<file path="src/rtl/wrlvl_rank_sequencer_if.sv">
// Bundles the training-controller, lane-response and DFI write-levelling signals
// of the rank sequencer.
interface wrlvl_rank_sequencer_if #(
  parameter int unsigned IOG_DQS_LANES = 9
) ();
  logic                     start;
  logic                     abort;
  logic [1:0]               rank_en;
  logic [IOG_DQS_LANES-1:0] wrlvl_resp;
  logic                     dfi_wrlvl_en;
  logic                     dfi_wrlvl_strobe;
  logic                     dfi_wrlvl_cs_0_n;
  logic                     dfi_wrlvl_cs_1_n;
  logic                     busy;
  logic                     done;
  logic [1:0]               rank_err;
  logic [15:0]              strobe_cnt;

  modport master (
    output start, abort, rank_en, wrlvl_resp,
    input  dfi_wrlvl_en, dfi_wrlvl_strobe, dfi_wrlvl_cs_0_n, dfi_wrlvl_cs_1_n,
           busy, done, rank_err, strobe_cnt
  );

  modport slave (
    input  start, abort, rank_en, wrlvl_resp,
    output dfi_wrlvl_en, dfi_wrlvl_strobe, dfi_wrlvl_cs_0_n, dfi_wrlvl_cs_1_n,
           busy, done, rank_err, strobe_cnt
  );
endinterface

</file>
<file path="src/rtl/wrlvl_rank_sequencer.sv">
// Sequences DDR write levelling over CS0 then CS1: periodic strobes until every
// DQS lane locks or the per-rank strobe budget runs out.
module wrlvl_rank_sequencer #(
  parameter int unsigned IOG_DQS_LANES = 9,
  parameter int unsigned EN_TO_STROBE  = 16,
  parameter int unsigned STROBE_GAP    = 32,
  parameter int unsigned MAX_STROBES   = 1024,
  parameter int unsigned RANK_GAP      = 16
) (
  input  logic                         SCLK,
  input  logic                         reset_n,
  wrlvl_rank_sequencer_if.slave        bus
);

  localparam int unsigned HOLD_A   = (EN_TO_STROBE > STROBE_GAP) ? EN_TO_STROBE : STROBE_GAP;
  localparam int unsigned HOLD_MAX = (HOLD_A > RANK_GAP) ? HOLD_A : RANK_GAP;
  localparam int unsigned CNT_W    = (HOLD_MAX > 1) ? $clog2(HOLD_MAX) : 1;

  localparam logic [2:0] S_IDLE     = 3'd0;
  localparam logic [2:0] S_SETUP    = 3'd1;
  localparam logic [2:0] S_STROBE   = 3'd2;
  localparam logic [2:0] S_GAP      = 3'd3;
  localparam logic [2:0] S_RANK_END = 3'd4;
  localparam logic [2:0] S_FINISH   = 3'd5;

  localparam logic [CNT_W-1:0] LOAD_SETUP = CNT_W'(EN_TO_STROBE - 1);
  localparam logic [CNT_W-1:0] LOAD_GAP   = CNT_W'(STROBE_GAP - 2);
  localparam logic [CNT_W-1:0] LOAD_RANK  = CNT_W'(RANK_GAP - 1);

  logic [2:0]       state_q,      state_d;
  logic [CNT_W-1:0] cnt_q,        cnt_d;
  logic             rank_q,       rank_d;
  logic             train_cs1_q,  train_cs1_d;
  logic             en_q,         en_d;
  logic             strobe_q,     strobe_d;
  logic             cs0_n_q,      cs0_n_d;
  logic             cs1_n_q,      cs1_n_d;
  logic             busy_q,       busy_d;
  logic             done_q,       done_d;
  logic [1:0]       rank_err_q,   rank_err_d;
  logic [15:0]      strobe_cnt_q, strobe_cnt_d;

  logic [IOG_DQS_LANES-1:0] resp_c;
  logic                     all_locked_c;
  logic [15:0]              strobe_inc_c;
  logic                     budget_spent_c;

  assign resp_c         = bus.wrlvl_resp;
  assign all_locked_c   = &resp_c;
  assign strobe_inc_c   = (strobe_cnt_q == 16'hFFFF) ? strobe_cnt_q : strobe_cnt_q + 16'd1;
  assign budget_spent_c = strobe_cnt_q >= 16'(MAX_STROBES);

  // Next-state, counters and next registered outputs.
  always_comb begin
    state_d      = state_q;
    cnt_d        = cnt_q;
    rank_d       = rank_q;
    train_cs1_d  = train_cs1_q;
    rank_err_d   = rank_err_q;
    strobe_cnt_d = strobe_cnt_q;
    busy_d       = busy_q;
    done_d       = 1'b0;
    strobe_d     = 1'b0;
    en_d         = 1'b0;
    cs0_n_d      = 1'b1;
    cs1_n_d      = 1'b1;

    case (state_q)
      S_IDLE: begin
        if (bus.start && !bus.abort) begin
          train_cs1_d  = bus.rank_en[1];
          rank_err_d   = 2'b00;
          strobe_cnt_d = 16'd0;
          busy_d       = 1'b1;
          if (bus.rank_en == 2'b00) begin
            state_d = S_FINISH;
            done_d  = 1'b1;
          end else begin
            state_d = S_SETUP;
            rank_d  = ~bus.rank_en[0];
            cnt_d   = LOAD_SETUP;
          end
        end
      end
      S_SETUP: begin
        if (cnt_q == '0) begin
          state_d      = S_STROBE;
          strobe_d     = 1'b1;
          strobe_cnt_d = strobe_inc_c;
        end else begin
          cnt_d = cnt_q - CNT_W'(1);
        end
      end
      S_STROBE: begin
        state_d = S_GAP;
        cnt_d   = LOAD_GAP;
      end
      S_GAP: begin
        // A lock seen in the final gap cycle still counts as a pass.
        if (all_locked_c) begin
          state_d = S_RANK_END;
          cnt_d   = LOAD_RANK;
        end else if (cnt_q == '0) begin
          if (budget_spent_c) begin
            state_d            = S_RANK_END;
            cnt_d              = LOAD_RANK;
            rank_err_d[rank_q] = 1'b1;
          end else begin
            state_d      = S_STROBE;
            strobe_d     = 1'b1;
            strobe_cnt_d = strobe_inc_c;
          end
        end else begin
          cnt_d = cnt_q - CNT_W'(1);
        end
      end
      S_RANK_END: begin
        if (cnt_q == '0) begin
          if (!rank_q && train_cs1_q) begin
            state_d      = S_SETUP;
            rank_d       = 1'b1;
            strobe_cnt_d = 16'd0;
            cnt_d        = LOAD_SETUP;
          end else begin
            state_d = S_FINISH;
            done_d  = 1'b1;
          end
        end else begin
          cnt_d = cnt_q - CNT_W'(1);
        end
      end
      S_FINISH: begin
        state_d = S_IDLE;
        busy_d  = 1'b0;
      end
      default: begin
        state_d = S_IDLE;
        busy_d  = 1'b0;
      end
    endcase

    // Abort wins over everything but leaves the status registers untouched.
    if (state_q != S_IDLE && bus.abort) begin
      state_d      = S_IDLE;
      busy_d       = 1'b0;
      done_d       = 1'b0;
      strobe_d     = 1'b0;
      rank_err_d   = rank_err_q;
      strobe_cnt_d = strobe_cnt_q;
    end

    en_d    = (state_d == S_SETUP) || (state_d == S_STROBE) || (state_d == S_GAP);
    cs0_n_d = ~(en_d && !rank_d);
    cs1_n_d = ~(en_d && rank_d);
  end

  // State and output registers.
  always_ff @(posedge SCLK) begin
    if (!reset_n) begin
      state_q      <= S_IDLE;
      cnt_q        <= '0;
      rank_q       <= 1'b0;
      train_cs1_q  <= 1'b0;
      en_q         <= 1'b0;
      strobe_q     <= 1'b0;
      cs0_n_q      <= 1'b1;
      cs1_n_q      <= 1'b1;
      busy_q       <= 1'b0;
      done_q       <= 1'b0;
      rank_err_q   <= 2'b00;
      strobe_cnt_q <= 16'd0;
    end else begin
      state_q      <= state_d;
      cnt_q        <= cnt_d;
      rank_q       <= rank_d;
      train_cs1_q  <= train_cs1_d;
      en_q         <= en_d;
      strobe_q     <= strobe_d;
      cs0_n_q      <= cs0_n_d;
      cs1_n_q      <= cs1_n_d;
      busy_q       <= busy_d;
      done_q       <= done_d;
      rank_err_q   <= rank_err_d;
      strobe_cnt_q <= strobe_cnt_d;
    end
  end

  assign bus.dfi_wrlvl_en     = en_q;
  assign bus.dfi_wrlvl_strobe = strobe_q;
  assign bus.dfi_wrlvl_cs_0_n = cs0_n_q;
  assign bus.dfi_wrlvl_cs_1_n = cs1_n_q;
  assign bus.busy             = busy_q;
  assign bus.done             = done_q;
  assign bus.rank_err         = rank_err_q;
  assign bus.strobe_cnt       = strobe_cnt_q;

endmodule

</file>
<file path="src/flat_wrapper.sv">
// flat-port wrapper written by rule: the top's interface ports become plain ports
module wrlvl_rank_sequencer_flat 
#(
  parameter int unsigned IOG_DQS_LANES = 9,
  parameter int unsigned EN_TO_STROBE  = 16,
  parameter int unsigned STROBE_GAP    = 32,
  parameter int unsigned MAX_STROBES   = 1024,
  parameter int unsigned RANK_GAP      = 16
)
  (SCLK, reset_n, bus_start, bus_abort, bus_rank_en, bus_wrlvl_resp, bus_dfi_wrlvl_en, bus_dfi_wrlvl_strobe, bus_dfi_wrlvl_cs_0_n, bus_dfi_wrlvl_cs_1_n, bus_busy, bus_done, bus_rank_err, bus_strobe_cnt);
  wrlvl_rank_sequencer_if #(.IOG_DQS_LANES(IOG_DQS_LANES)) bus_i ();
  input  logic SCLK;
  input  logic reset_n;
  input wire logic [$bits(bus_i.start)-1:0] bus_start;
  input wire logic [$bits(bus_i.abort)-1:0] bus_abort;
  input wire logic [$bits(bus_i.rank_en)-1:0] bus_rank_en;
  input wire logic [$bits(bus_i.wrlvl_resp)-1:0] bus_wrlvl_resp;
  output wire logic [$bits(bus_i.dfi_wrlvl_en)-1:0] bus_dfi_wrlvl_en;
  output wire logic [$bits(bus_i.dfi_wrlvl_strobe)-1:0] bus_dfi_wrlvl_strobe;
  output wire logic [$bits(bus_i.dfi_wrlvl_cs_0_n)-1:0] bus_dfi_wrlvl_cs_0_n;
  output wire logic [$bits(bus_i.dfi_wrlvl_cs_1_n)-1:0] bus_dfi_wrlvl_cs_1_n;
  output wire logic [$bits(bus_i.busy)-1:0] bus_busy;
  output wire logic [$bits(bus_i.done)-1:0] bus_done;
  output wire logic [$bits(bus_i.rank_err)-1:0] bus_rank_err;
  output wire logic [$bits(bus_i.strobe_cnt)-1:0] bus_strobe_cnt;
  assign bus_i.start = bus_start;
  assign bus_i.abort = bus_abort;
  assign bus_i.rank_en = bus_rank_en;
  assign bus_i.wrlvl_resp = bus_wrlvl_resp;
  assign bus_dfi_wrlvl_en = bus_i.dfi_wrlvl_en;
  assign bus_dfi_wrlvl_strobe = bus_i.dfi_wrlvl_strobe;
  assign bus_dfi_wrlvl_cs_0_n = bus_i.dfi_wrlvl_cs_0_n;
  assign bus_dfi_wrlvl_cs_1_n = bus_i.dfi_wrlvl_cs_1_n;
  assign bus_busy = bus_i.busy;
  assign bus_done = bus_i.done;
  assign bus_rank_err = bus_i.rank_err;
  assign bus_strobe_cnt = bus_i.strobe_cnt;
  wrlvl_rank_sequencer #(.IOG_DQS_LANES(IOG_DQS_LANES), .EN_TO_STROBE(EN_TO_STROBE), .STROBE_GAP(STROBE_GAP), .MAX_STROBES(MAX_STROBES), .RANK_GAP(RANK_GAP)) u_core (.SCLK(SCLK), .reset_n(reset_n), .bus(bus_i));
endmodule
</file>
<file path="config.mk">
export PLATFORM = ihp-sg13g2
export DESIGN_NAME = wrlvl_rank_sequencer_flat
export DESIGN_NICKNAME = d
export VERILOG_FILES = /design/src/rtl/wrlvl_rank_sequencer_if.sv /design/src/rtl/wrlvl_rank_sequencer.sv /design/src/flat_wrapper.sv
export SDC_FILE = /design/constraint.sdc
export NUM_CORES = 1
export LEC_CHECK = 0
export BUFFER_PORTS_ARGS = -buffer_cell sg13g2_buf_2
export CELL_PAD_IN_SITES_DETAIL_PLACEMENT = 1
export CELL_PAD_IN_SITES_GLOBAL_PLACEMENT = 2
export CORE_MARGIN = 30
export CORE_UTILIZATION = 39
export CTS_CLUSTER_SIZE = 6
export DETAILED_ROUTE_END_ITERATION = 6
export PLACE_DENSITY_LB_ADDON = 0.12
export SETUP_SLACK_MARGIN = 0.05
export SYNTH_ARGS = -nofsm -noshare
export SYNTH_HDL_FRONTEND = slang
export SYNTH_SLANG_ARGS = --single-unit
</file>
<file path="constraint.sdc">
create_clock -name SCLK -period 4.6 [get_ports SCLK]
set_clock_uncertainty 0.2 [all_clocks]
set_input_delay 0.92 -clock SCLK [delete_from_list [all_inputs] [get_ports SCLK]]
set_output_delay 0.92 -clock SCLK [all_outputs]
set_load 0.01 [all_outputs]
</file>
Word-level counts from Yosys, hierarchy flattened
Index checks and enable logic that the tools add are counted.
W data, S select, Z words.
- bits in registers: 34
- bits in latches: 0
- RAM bits: 0
- ROM bits: 0
- input port bits: 15
- output and inout bits: 24
- word-level logic and storage cells: 122
- memories kept: 0
- add/subtract/negate cells: 2
- $mul: 0
- divide/modulo/power cells: 0
- order comparisons: 3
- equality and inequality tests: 20
- shifts and indexed selects: 0
- multiplexer cells: 52
- bitwise operators: 7
- reduce and logical (&&, ||, !) cells: 26
- operators with widths (kind ; number):
    $mux W16 ; 8
    $pmux W16 S4 ; 1
    $mux W5 ; 8
    $mux W3 ; 9
    $pmux W5 S5 ; 1
    $reduce_and A9 Y1 ; 2
    $add A16 B1 Y16 const B ; 1
    $eq A16 B16 Y1 const B ; 1
    $ge A16 B11 Y1 const B ; 1
    $pmux W3 S5 ; 1
    $mux W1 ; 14
    $eq A3 B2 Y1 const B ; 4
    $ne A2 B1 Y1 const B ; 6
    $reduce_and A6 Y1 ; 2
    $mux W2 ; 4
    $ne A2 B2 Y1 const B ; 4
    $pmux W1 S2 ; 4
    $eq A3 B1 Y1 const B ; 2
    $logic_and A1 B1 Y1 ; 6
    $not A1 Y1 ; 6
    $logic_not A5 Y1 ; 1
    $reduce_bool A5 Y1 ; 1
    $sub A5 B1 Y5 const B ; 1
    $ne A4 B2 Y1 const B ; 1
    other kinds (17) ; 21

Longest topological paths before layout
Gate-level depths: netlist of run 1.
- depth after elaboration: 11
- mapped depth: 8
- mapped depth without buffers: 6

Least setup slack after synthesis of run 1
Ideal clock, no wire load.
- path type: input port to flip-flop
- start point: in bus_wrlvl_resp[7]
- end point: reg u_core.cnt_q[0]
- setup time: 0.130 ns
- arrival: 1.757 ns
- slack: 2.513 ns
- cell stages on the path: 6
- cell sequence: nand4_1 > nor3_2 > o21ai_1 > a221oi_1 > nor2_1 > nor3_1
- word-level cells in the longest chain between the ends: 3
- RTL lines (element ; RTL line ; source):
    start: declaration ; flat_wrapper.sv:17 ; input wire logic [$bits(bus_i.wrlvl_resp)-1:0] bus_wrlvl_resp;
    $reduce_and A9 Y1 (*) ; wrlvl_rank_sequencer.sv:49 ; assign all_locked_c = &resp_c;
    $ne A4 B2 Y1 (no line) / $mux W5 (equally long branches) ; -- ;
    $reduce_and A6 Y1 (no line) / $pmux W5 S5 (equally long branches) ; -- ;
    end signal: assignment ; wrlvl_rank_sequencer.sv:174 ; cnt_q <= cnt_d;
    end: declaration ; wrlvl_rank_sequencer.sv:31 ; logic [CNT_W-1:0] cnt_q, cnt_d;
Every way passes the cells marked *; elsewhere a longest branch is shown, timed or not.
A chain may end at the register's enable or synchronous reset.

Worst setup path after layout of run 1
- start point: in bus_wrlvl_resp[7]
- end point: reg u_core.strobe_cnt_q[5], in the netlist u_core.bus.strobe_cnt[5]
- word-level cells in the longest chain between the ends: 3
- RTL lines (element ; RTL line ; source):
    $reduce_and A9 Y1 ; wrlvl_rank_sequencer.sv:49 ;
    $ne A2 B2 Y1 (no line) ; -- ;
    $reduce_and A9 Y1 (no line) ; -- ;
    end signal: assignment ; wrlvl_rank_sequencer.sv:184 ; strobe_cnt_q <= strobe_cnt_d;
    end: declaration ; wrlvl_rank_sequencer.sv:41 ; logic [15:0] strobe_cnt_q, strobe_cnt_d;
No other way between the ends.

==> results of run 1 <==
==> logic make-up after synthesis <==
logic type	Yosys count	share of synthesized area (%)
AOI/OAI and AO/OA	65	17.4
buffers and inverters	25	4.87
DFF	34	44.3
muxes	1	0.482
other	1	0.193
and+or+nand+nor	132	32.8
==> synth_stat cells, types with 3 or more instances <==
| cell type | number | area, um2 |
|---|---|---|
| buf_1 | 4 | 29.0 |
| inv_1 | 17 | 92.5 |
| a21oi_1 | 26 | 236 |
| nor3_2 | 3 | 49.0 |
| nor2b_1 | 7 | 63.5 |
| nand3b_1 | 5 | 63.5 |
| o21ai_1 | 25 | 227 |
| nor2_1 | 30 | 218 |
| dfrbpq_1 | 34 | 1670 |
| nand3_1 | 12 | 109 |
| or2_1 | 5 | 45.4 |
| nor3_1 | 7 | 63.5 |
| a221oi_1 | 7 | 102 |
| nand4_1 | 12 | 131 |
| and2_1 | 10 | 90.7 |
| a21o_1 | 5 | 63.5 |
| nand2_1 | 25 | 181 |
| nor4_2 | 3 | 65.3 |
| nor4_1 | 4 | 43.5 |
==> power by group through the flow <==
stage	clock network [mW]	registers (mW)	logic, mW
finish	0.153	0.451	0.158
global placement	0	0.455	0.156
floorplan	0	0.452	0.115
global route	0.172	0.453	0.176
detailed placement	0	0.456	0.158
CTS	0.160	0.451	0.159
==> registers in the layout, summed over array words and instances (netlist names) <==
name                         count
u_core.train_cs1_q               1
u_core.bus.dfi_wrlvl_strobe      1
u_core.rank_q                    1
u_core.bus.rank_err              2
u_core.bus.busy                  1
u_core.cnt_q                     5
u_core.bus.dfi_wrlvl_cs_1_n      1
u_core.bus.done                  1
u_core.state_q                   3
u_core.bus.dfi_wrlvl_en          1
u_core.bus.dfi_wrlvl_cs_0_n      1
u_core.bus.strobe_cnt           16
==> layout make-up <==
type	count	area [um2]	share of cell area [%]
multi-input combinational	198	1910	42.4
sequential	34	1670	37.1
timing repair buffer	48	417	9.29
tie	34	247	5.49
clock buffer	9	131	2.91
inverter	17	92.5	2.06
clock inverter	6	32.7	0.727
==> worst reg2reg max path, delay by kind of cell (launching register included) <==
family / cells / stage delay, ps
simple gates: 4 / 760
buf+inv: 2 / 340
flops: 1 / 260
compound gates: 2 / 170
==> per-layer routing <==
metal   up-vias  routed length, um  track usage, %
Metal3       27               4070            8.10
Metal1     1076                  -               -
Metal4        4                110               0
Metal5        -                 20               0
Metal2      945               4650            11.9
==> placed cells by master (no fill, tap or decap), types with 12 or more instances in the layout <==
| cell | count |
|---|---|
| a21oi_1 | 26 |
| buf_2 | 38 |
| dfrbpq_1 | 34 |
| inv_1 | 23 |
| nand2_1 | 25 |
| nand3_1 | 12 |
| nand4_1 | 12 |
| nor2_1 | 30 |
| o21ai_1 | 25 |
| tiehi | 34 |
==> worst paths after layout <==
path	end	slack, ps	depth (start not counted)
worst min register to register	u_core.bus.rank_err[1]	90	2
worst min-delay path	u_core.bus.rank_err[1]	90	2
worst max-delay path	u_core.bus.strobe_cnt[5]	2420	8
worst max register to register	u_core.bus.strobe_cnt[5]	2730	8
==> run summary, run 1 <==
Cell-by-cell listing of the critical path: buf_2 > nand4_1 > nor4_1 > or4_1 > or2_1 > buf_1 > a21oi_1 > o21ai_1
Power Density: 170 nW/um2
Proportion of total power due to net switching: 25.8%
Peak clock frequency supported by timing: 0.459 GHz
Count of mapped cells out of synthesis: 258
Number of buffer cells added on primary ports: 38
Vias in the first global route: 2150
TritonCTS clock tree: built
Diodes inserted: 0
Sequential area share after synthesis: 44.3%
Leak: 275 nW
Total gr overflow: 0
Longest Clk Path Bufs: 2
# Taps: 0
Worst setup slack after placement: 2190 ps
Post-synth top flop: dfrbpq_1
First-pass GRT wire length: 13.5 mm
Count of state elements after synthesis: 34
Combinational share of power: 20.7%
# placed instances: 331
Vias per cell: 5.93
Final Max Tran Viols: 0
Smallest hold slack: 86.7 ps
Length of the first detailed-routing pass in iterations: 4
Clock share of power: 20.1%
Largest driver fanout on the critical path: 6
Number of max-fanout violations in the final report: 0
Number of antenna violations at the first check in global routing: 0
Remaining antenna violation count: 0
Ratio of cells with drive above 1 in the final layout: 15.9%
Delay of the slowest critical-path stage: 220 ps
Initial DRC count: 116
Pin count of the biggest net entering global routing: 9
RSZ-0062 raised after global routing: false
CP Capture Type: flip-flop
Worst vdd rail ir drop: 0.00104 V
Width of the chip: 158 um
CP startpoint: bus_wrlvl_resp[7]
Dpl cell area: 4330 um2
Sw Pwr: 0.197 mW
Total via count in the routed design: 2052
Deepest level of the CTS H-tree: 3
Crit path arrival time: 2070 ps
Type of the most critical hold path: flip-flop to flip-flop
Max-Cap Viols: 0
Total routing resource utilization after global routing: 4.90%
Filler Cells Inserted: 702
Post-CTS setup repair buffer count: 0
Clock network latency to the later pin of the worst-skew pair: 230 ps
Detailed placer's ending HPWL: 7.00 mm
Max-slew headroom: 82.5%
Total wirelength of the detailed-routed design: 8.86 mm
Final-report hold violation count: 0
Sort of element at the start of the critical path: input pin
Number of buffers added to fix hold violations after cts: 0
Sequential fraction of design power: 59.2%
Time the worst path needs with I/O delays and setup: 2180 ps
DRC viols: 0
Design area: 4490 um2
Sum of internal, switching and leakage power: 0.762 mW
Synth Area per Inst: 14.6 um2
Internal power component: 0.565 mW
Bufs and invs on worst path: 2
Setup TNS: 0 ps
I/O pin count: 39
Count of distinct cell types in the synthesized netlist: 31
Beginning of the worst register-to-register path: u_core.state_q[0]
Number of buffers created by CTS: 9
CTS resizes: 0
Family of cells with the greatest summed delay on the critical path: simple AND/OR/NAND/NOR gates
Average wire per standard cell: 25.6 um
Worst-path clk slew: 40 ps
Initial cell density of the core: 40.7%
Number of standard cells in the layout, taps in and fillers out: 346
Netlist Area Pre-Place: 3760 um2
Worst Slack Setup Final: 2420 ps
Start point of the worst min-delay path: u_core.bus.rank_err[1]
Type of the setup path with the least slack: input pin to flip-flop
Run status: finished, final reports clean
Total number of yosys warnings: 1
Slowest stage cell on the critical path: nor4_1
Placeable core region: 9250 um2
Final setup fails: 0
Root cell of the clock tree: buf_4
Post-layout util: 48.5%
Synth-to-layout area growth: 19.4%
Cell Rows: 25
Number of nets in the layout: 357
Final weighted congestion in routability-driven placement: 0.491
Die boundary height: 158 um
Slew of the pin with the lowest slew margin: 440 ps
Number of clock sinks: 34
Area of the die: 25000 um2
Required time at the endpoint of the critical path: 4500 ps
Final clock period utilization by the worst path: 47.3%
(Power assumes the default switching activity.)
==> run 2, diff against run 1 <==
--- a/config.mk
+++ b/config.mk
@@ -5,11 +5,12 @@
 export SDC_FILE = /design/constraint.sdc
 export NUM_CORES = 1
 export LEC_CHECK = 0
+export ABC_AREA = 1
 export BUFFER_PORTS_ARGS = -buffer_cell sg13g2_buf_2
 export CELL_PAD_IN_SITES_DETAIL_PLACEMENT = 1
 export CELL_PAD_IN_SITES_GLOBAL_PLACEMENT = 2
 export CORE_MARGIN = 30
-export CORE_UTILIZATION = 39
+export CORE_UTILIZATION = 31
 export CTS_CLUSTER_SIZE = 6
 export DETAILED_ROUTE_END_ITERATION = 6
 export PLACE_DENSITY_LB_ADDON = 0.12
==> constraint.sdc (replaced) <==
create_clock -name SCLK -period 1.9 [get_ports SCLK]
set_clock_uncertainty 0.2 [all_clocks]
set_input_delay 0.38 -clock SCLK [delete_from_list [all_inputs] [get_ports SCLK]]
set_output_delay 0.38 -clock SCLK [all_outputs]
set_load 0.01 [all_outputs]
==> run 2 against run 1 <==
  * Critical path depth grew 4
  * Clock power up 140%
  * Sequential power increased to 2.9 times the previous value
  * Largest cell class unchanged
  * Highest routed layer unchanged
==> run summary, run 2 <==
Count of mapped cells out of synthesis: 278 (+7.8%)
Start point of the worst min-delay path: u_core.bus.rank_err[1]
Length of the first detailed-routing pass in iterations: 4 (unchanged)
Count of distinct cell types in the synthesized netlist: 26 (-16%)
Beginning of the worst register-to-register path: u_core.cnt_q[1]
I/O pin count: 39 (unchanged)
Design area: 4660 um2 (+3.8%)
Proportion of total power due to net switching: 34.4% (+8.5 points)
Count leader, synth: nand2_1
Number of standard cells in the layout, taps in and fillers out: 386 (+12%)
Deepest level of the CTS H-tree: 3 (unchanged)
Sort of element at the start of the critical path: flip-flop
Average wire per standard cell: 22.2 um (-13%)
Worst r2r dst: u_core.bus.strobe_cnt[12]
Area of the die: 28800 um2 (+15%)
FF-to-FF setup slack: 160 ps (-2570 ps)
Synth-to-layout area growth: 25.0%
Netlist Area Pre-Place: 3730 um2 (-0.87%)
Cell-by-cell listing of the critical path: nor2_2 > nand2_2 > nor3_2 > inv_2 > o21ai_1 > nand4_1 > nor2_2 > buf_8 > nand2_1 > nand2_1 > nor2b_1 > a21oi_1
Detailed placer's ending HPWL: 6.88 mm (-1.6%)
Family of cells with the greatest summed delay on the critical path: simple AND/OR/NAND/NOR gates
CP Capture Type: flip-flop
GRT busiest layer: Metal2
# Taps: 0 (unchanged)
Synth area leader: dfrbpq_1
Commonest non-fill, non-tap cell in the layout: nand2_1
Number of buffers created by CTS: 9 (unchanged)
CP startpoint: u_core.cnt_q[1]
Longest Clk Path Bufs: 2 (unchanged)
Largest driver fanout on the critical path: 8 (+2)
Cell Rows: 28 (+12%)
Vias in the first global route: 2234 (+3.9%)
Internal power component: 1.94 mW (+240%)
Type of the most critical hold path: flip-flop to flip-flop
Number of clock sinks: 34 (unchanged)
Power Density: 632 nW/um2 (+270%)
Hold-critical path depth: 2 (unchanged)
Number of antenna violations at the first check in global routing: 0 (unchanged)
GR Layer Usage Metal4: 0% (unchanged)
Synth Area per Inst: 13.4 um2 (-8.0%)
Final Max Tran Viols: 0 (unchanged)
Global Route Metal3 Usage: 7.94% (-0.16 points)
Total gr overflow: 0 (unchanged)
Worst Slack Setup Final: 157 ps (-2270 ps)
Total number of yosys warnings: 1 (unchanged)
Metal4 layer wire length in the routed design: 74 um (-33%)
Leak: 409 nW (+49%)
Time the worst path needs with I/O delays and setup: 1740 ps
Die boundary height: 170 um (+7.2%)
Number of max-fanout violations in the final report: 0 (unchanged)
TritonCTS clock tree: built
Diodes inserted: 0 (unchanged)
Sum of routed wire segments on Metal2: 4.08 mm (-12%)
Worst-path clk slew: 40 ps (about the same)
Crit path arrival time: 1650 ps (-420 ps)
Sw Pwr: 1.01 mW (+410%)
Total routing resource utilization after global routing: 4.21% (-0.69 points)
Final weighted congestion in routability-driven placement: 0.530 (+7.9%)
Number of nets in the layout: 397 (+11%)
Number of buffers added to fix hold violations after cts: 0 (unchanged)
Required time at the endpoint of the critical path: 1810 ps (-2690 ps)
Final setup fails: 0 (unchanged)
Worst vdd rail ir drop: 0.00536 V (+420%)
Number of flip-flops under the largest register name: 16 (unchanged)
Sequential area share after synthesis: 44.7% (+0.39 points)
Number of buffer cells added on primary ports: 38 (unchanged)
Run status: finished, final reports clean
Ratio of cells with drive above 1 in the final layout: 21.5% (+5.6 points)
Combinational share of power: 43.7% (+23 points)
Commonest cells after routing, fill and taps aside: 43 x nand2_1, 42 x inv_1, 41 x nor2_1
RSZ-0062 raised after global routing: false
Total via count in the routed design: 1995 (-2.8%)
Delay of the slowest critical-path stage: 210 ps (about the same)
Final clock period utilization by the worst path: 91.7%
Slowest stage cell on the critical path: dfrbpq_2
Worst setup slack after placement: 46.5 ps (-2140 ps)
Metal2 track demand over resource: 8.96% (-3.0 points)
Pin count of the biggest net entering global routing: 9 (unchanged)
Filler Cells Inserted: 898 (+28%)
Placeable core region: 11600 um2 (+25%)
Clock share of power: 12.6% (-7.5 points)
Sequential fraction of design power: 43.6% (-16 points)
Post-synth top flop: dfrbpq_1
First-pass GRT wire length: 13.4 mm (-0.80%)
Remaining antenna violation count: 0 (unchanged)
Number of cells on the critical path: 12 (+4)
Width of the chip: 170 um (+7.2%)
Vias per cell: 5.17 (-13%)
Clock network latency to the later pin of the worst-skew pair: 230 ps (about the same)
Final-report hold violation count: 0 (unchanged)
Bufs and invs on worst path: 2 (unchanged)
Endpoint of the worst setup timing path: u_core.bus.strobe_cnt[12]
DRC viols: 0 (unchanged)
Initial cell density of the core: 32.2% (-8.5 points)
# placed instances: 363 (+9.7%)
Type of the setup path with the least slack: flip-flop to flip-flop
Number of cells on the worst reg-to-reg path: 12 (+4)
Metal3 wire length: 4.39 mm (+7.9%)
Setup TNS: 0 ps (unchanged)
Total wirelength of the detailed-routed design: 8.56 mm (-3.3%)
Initial DRC count: 70 (-40%)
Top area cells in the synthesized netlist: dfrbpq_1 45%, nand2_1 8.6%, nor2_1 8.4%, nand3_1 8.0%, inv_1 5.4%
Slew of the pin with the lowest slew margin: 205 ps (-235 ps)
Yosys top cell area share: 44.7% (+0.39 points)
Most instantiated cells after synthesis: 44 x nand2_1, 43 x nor2_1, 37 x inv_1
Max-slew headroom: 91.8% (+9.4 points)
Root cell of the clock tree: buf_4
Peak clock frequency supported by timing: 0.574 GHz
Dpl cell area: 4370 um2 (+0.88%)
Count of state elements after synthesis: 34 (unchanged)
Max-Cap Viols: 0 (unchanged)
[run 2: cell types whose count changed in the layout (fill, tap and decap cells not counted), sizes merged, moves of 6 or more]
| cell | delta |
|---|---|
| and2 | -10 |
| buf | +19 |
| nand2 | +21 |
| a221oi | -6 |
| nand3 | +21 |
| o21ai | -21 |
| inv | +21 |
| nand4 | -8 |
| nand2b | +8 |
| a21oi | -6 |
| nor2 | +23 |
[run 2: area by class of cell]
class	count	area, um2	share of cell area (%)
tie	34	247	5.29
inverter	38	214	4.59
clock buffer	9	131	2.80
timing repair buffer	67	611	13.1
clock inverter	6	32.7	0.700
sequential	34	1670	35.9
multi-input combinational	198	1750	37.6
[run 2: cells by family (layout without fill, tap and decap cells)]
group	after synthesis	after routing	synth area share, %
AO/OA/AOI/OAI	27	27	6.76
XOR/XNOR	3	3	1.17
buffers and inverters	45	120	8.75
flip-flops	34	34	44.7
other	1	34	0.195
AND/OR/NAND/NOR	168	168	38.5
[run 2: tightest hold or removal path, stage by stage, from the launching register on]
cell and delay [ps]:
dfrbpq_1 190, a21oi_1 50, nor2_1 30
[run 2: timing repair]
action / 4_1_cts / 5_1_grt
pin swaps: 0 / 8
setup buffers: 0 / 8
gates resized for setup: 1 / 15
endpoints found under the setup margin: 2 / 18
[run 2: worst min-delay path by stage]
stage | end | slack (ps)
6_report | u_core.bus.rank_err[1] | 90
5_1_grt | u_core.bus.rank_err[0] | 110
4_1_cts | u_core.bus.rank_err[1] | 90
3_5_place_dp | u_core.bus.rank_err[1] | 80
3_3_place_gp | u_core.bus.rank_err[0] | 80
2_1_floorplan | u_core.cnt_q[2] | 80
[run 2: metrics by stage]
step                power [mW]  util, %  hold slack (ps)
finish                    2.95     40.3             92.5
global route              3.19     40.3              108
CTS                       2.85     39.1             94.8
detailed placement        2.46     37.7             83.1
global placement          2.46     37.7             78.8
floorplan                 2.17        -             84.9
[run 2: layer usage]
metal / part of all wire [%] / vias to the layer above
Metal2: 48 / 883
Metal3: 51 / 13
Metal4: 0.86 / 2
Metal5: 0.14 / -
Metal1: - / 1097
[run 2: power groups by stage]
stage	clock (mW)	sequential, mW	combinational [mW]
2_1_floorplan	0	1.30	0.870
3_3_place_gp	0	1.29	1.17
3_5_place_dp	0	1.29	1.16
4_1_cts	0.392	1.28	1.18
5_1_grt	0.427	1.30	1.46
6_report	0.372	1.29	1.29
==> run 3, diff against run 2 <==
--- a/config.mk
+++ b/config.mk
@@ -10,7 +10,7 @@
 export CELL_PAD_IN_SITES_DETAIL_PLACEMENT = 1
 export CELL_PAD_IN_SITES_GLOBAL_PLACEMENT = 2
 export CORE_MARGIN = 30
-export CORE_UTILIZATION = 31
+export CORE_UTILIZATION = 35
 export CTS_CLUSTER_SIZE = 6
 export DETAILED_ROUTE_END_ITERATION = 6
 export PLACE_DENSITY_LB_ADDON = 0.12
@@ -18,3 +18,4 @@
 export SYNTH_ARGS = -nofsm -noshare
 export SYNTH_HDL_FRONTEND = slang
 export SYNTH_SLANG_ARGS = --single-unit
+export TNS_END_PERCENT = 1
==> constraint.sdc (replaced) <==
create_clock -name SCLK -period 2 [get_ports SCLK]
set_clock_uncertainty 0.2 [all_clocks]
set_input_delay 0.4 -clock SCLK [delete_from_list [all_inputs] [get_ports SCLK]]
set_output_delay 0.4 -clock SCLK [all_outputs]
set_load 0.01 [all_outputs]
==> run 3 against run 2 <==
  * Power is 6.9% lower
  * Sequential cell count stayed put
  * Combinational power is 9% lower
  * Non-clock buffer count is 4 lower
  * Largest power group unchanged
  * Sequential power is 5% lower
  * Via count is 2.1% lower
  * Largest cell class unchanged
  * Register-to-register slack hardly changed
  * Cell count is 1.0% lower
  * Utilization is 3.7 points higher
  * Worst setup slack worse by 11 ps
  * Clock power is 5% lower
  * Global-route usage is 0.24 points higher
==> run summary, run 3 (synthesized netlist as in run 2, its figures left out) <==
Run status: finished, final reports clean
Final setup fails: 0 (unchanged)
Number of standard cells in the layout, taps in and fillers out: 382 (-1.0%)
I/O pin count: 39 (unchanged)
Ratio of cells with drive above 1 in the final layout: 19.4% (-2.1 points)
Number of nets in the layout: 393 (-1.0%)
Final weighted congestion in routability-driven placement: 0.536 (+1.2%)
Number of buffers added to fix hold violations after cts: 0 (unchanged)
TritonCTS clock tree: built
Width of the chip: 163 um (-3.8%)
Commonest cells after routing, fill and taps aside: 43 x inv_1, 43 x nand2_1, 42 x nor2_1
Root cell of the clock tree: buf_4
Length of the first detailed-routing pass in iterations: 4 (unchanged)
Number of clock sinks: 34 (unchanged)
Leak: 346 nW (-16%)
Synth-to-layout area growth: 23.6%
Final-report hold violation count: 0 (unchanged)
Number of flip-flops under the largest register name: 16 (unchanged)
Vias per cell: 5.11 (-1.1%)
Slew of the pin with the lowest slew margin: 202 ps (-3.11 ps)
Setup TNS: 0 ps (unchanged)
Metal2 track demand over resource: 10.0% (+1.1 points)
Cell Rows: 27 (-3.6%)
Power Density: 595 nW/um2 (-5.9%)
Vias in the first global route: 2105 (-5.8%)
Number of buffer cells added on primary ports: 38 (unchanged)
Clock network latency to the later pin of the worst-skew pair: 240 ps (about the same)
Diodes inserted: 0 (unchanged)
Area of the die: 26600 um2 (-7.5%)
Proportion of total power due to net switching: 34.1% (-0.29 points)
Worst-path clk slew: 40 ps (about the same)
Die boundary height: 163 um (-3.8%)
Max-slew headroom: 92.0% (+0.12 points)
Global Route Metal3 Usage: 7.96% (+0.015 points)
GRT busiest layer: Metal2
Initial DRC count: 92 (+31%)
Final clock period utilization by the worst path: 92.7% (+0.95 points)
Largest driver fanout on the critical path: 8 (unchanged)
Deepest level of the CTS H-tree: 3 (unchanged)
Number of buffers created by CTS: 9 (unchanged)
# placed instances: 361 (-0.55%)
Combinational share of power: 42.6% (-1.1 points)
Worst vdd rail ir drop: 0.00396 V (-26%)
Sw Pwr: 0.935 mW (-7.7%)
Time the worst path needs with I/O delays and setup: 1850 ps (+111 ps)
Remaining antenna violation count: 0 (unchanged)
Placeable core region: 10500 um2 (-9.5%)
First-pass GRT wire length: 13.0 mm (-3.3%)
Total via count in the routed design: 1953 (-2.1%)
Detailed placer's ending HPWL: 6.75 mm (-1.9%)
Sum of internal, switching and leakage power: 2.74 mW (-6.9%)
CP Capture Type: flip-flop
Longest Clk Path Bufs: 2 (unchanged)
Post-layout util: 44.0% (+3.7 points)
DRC viols: 0 (unchanged)
Total routing resource utilization after global routing: 4.45% (+0.24 points)
Smallest hold slack: 86.6 ps (-5.92 ps)
Total wirelength of the detailed-routed design: 8.38 mm (-2.2%)
GR Layer Usage Metal4: 0% (unchanged)
Type of the setup path with the least slack: flip-flop to flip-flop
RSZ-0062 raised after global routing: true
Total gr overflow: 0 (unchanged)
Type of the most critical hold path: flip-flop to flip-flop
Sort of element at the start of the critical path: flip-flop
Number of max-fanout violations in the final report: 0 (unchanged)
Internal power component: 1.81 mW (-6.5%)
# Taps: 0 (unchanged)
Clock share of power: 12.9% (+0.3 points)
Pin count of the biggest net entering global routing: 9 (unchanged)
Max-Cap Viols: 0 (unchanged)
Crit path arrival time: 1770 ps (+120 ps)
Final Max Tran Viols: 0 (unchanged)
Initial cell density of the core: 35.6% (+3.4 points)
Peak clock frequency supported by timing: 0.540 GHz (-6.0%)
Filler Cells Inserted: 799 (-11%)
Number of antenna violations at the first check in global routing: 0 (unchanged)
Average wire per standard cell: 21.9 um (-1.2%)
Sequential fraction of design power: 44.5% (+0.9 points)
Required time at the endpoint of the critical path: 1920 ps (+110 ps)
## run 3: cell types whose count changed in the layout (fill, tap and decap cells not counted), moves of 2 or more
cell      before  now
dfrbpq_1      30   32
dfrbpq_2       4    2
buf_2         40   38
buf_4         14   12
## run 3: final timing paths
| check | from | endpoint | slack (ps) | cells past startpoint |
|---|---|---|---|---|
| max reg2reg | u_core.bus.strobe_cnt[0] | u_core.bus.strobe_cnt[6] | 150 | 13 |
| min | u_core.bus.rank_err[0] | u_core.bus.rank_err[0] | 90 | 2 |
| max | u_core.bus.strobe_cnt[0] | u_core.bus.strobe_cnt[6] | 150 | 13 |
| min reg2reg | u_core.bus.rank_err[0] | u_core.bus.rank_err[0] | 90 | 2 |
## run 3: per-stage QoR
| step | setup WS (ps) | area, um2 |
|---|---|---|
| CTS | 62.6 | 4540 |
| floorplan | 237 | 3970 |
| finish | 146 | 4610 |
| global route | 3.32 | 4610 |
| global placement | 165 | 4370 |
| detailed placement | 84.4 | 4370 |
## run 3: per-layer routing
metal / share of wire (%) / wire length (um) / vias up
Metal1: - / - / 1091
Metal5: 0 / 0 / -
Metal2: 48 / 4020 / 850
Metal4: 0.82 / 69 / 0
Metal3: 51 / 4280 / 12
## run 3: critical path, stage by stage, from the launching register on
cell	delay (ps)
dfrbpq_2	210
nand2_2	80
nor3_2	140
nand4_1	190
nor3_2	140
nand3_1	130
nor3_2	130
nand3_1	110
buf_4	110
nand2_2	50
inv_4	60
buf_8	90
nor2_1	70
nor2_1	50
## run 3: power by group through the flow
| stage | Combinational (mW) | Clock, mW | Sequential [mW] |
|---|---|---|---|
| after floorplan | 0.826 | 0 | 1.23 |
| after global placement | 1.18 | 0 | 1.23 |
| after detailed placement | 1.18 | 0 | 1.23 |
| after CTS | 1.18 | 0.369 | 1.22 |
| after global routing | 1.33 | 0.399 | 1.23 |
| final | 1.17 | 0.354 | 1.22 |
## run 3: layout make-up
class                   instances  area [um2]  area share [%]
multi-input cells             198        1740            37.7
flip-flops and latches         34        1670            36.2
repair buffers                 63         581            12.6
tie cells                      34         247            5.35
inverters                      38         212            4.60
clock buffers                   9         131            2.83
clock inverters                 6        32.7           0.708
## run 3: timing repair
action	4_1_cts	5_1_grt
setup buffers	0	6
endpoints found under the setup margin	0	16
resized for setup	0	6
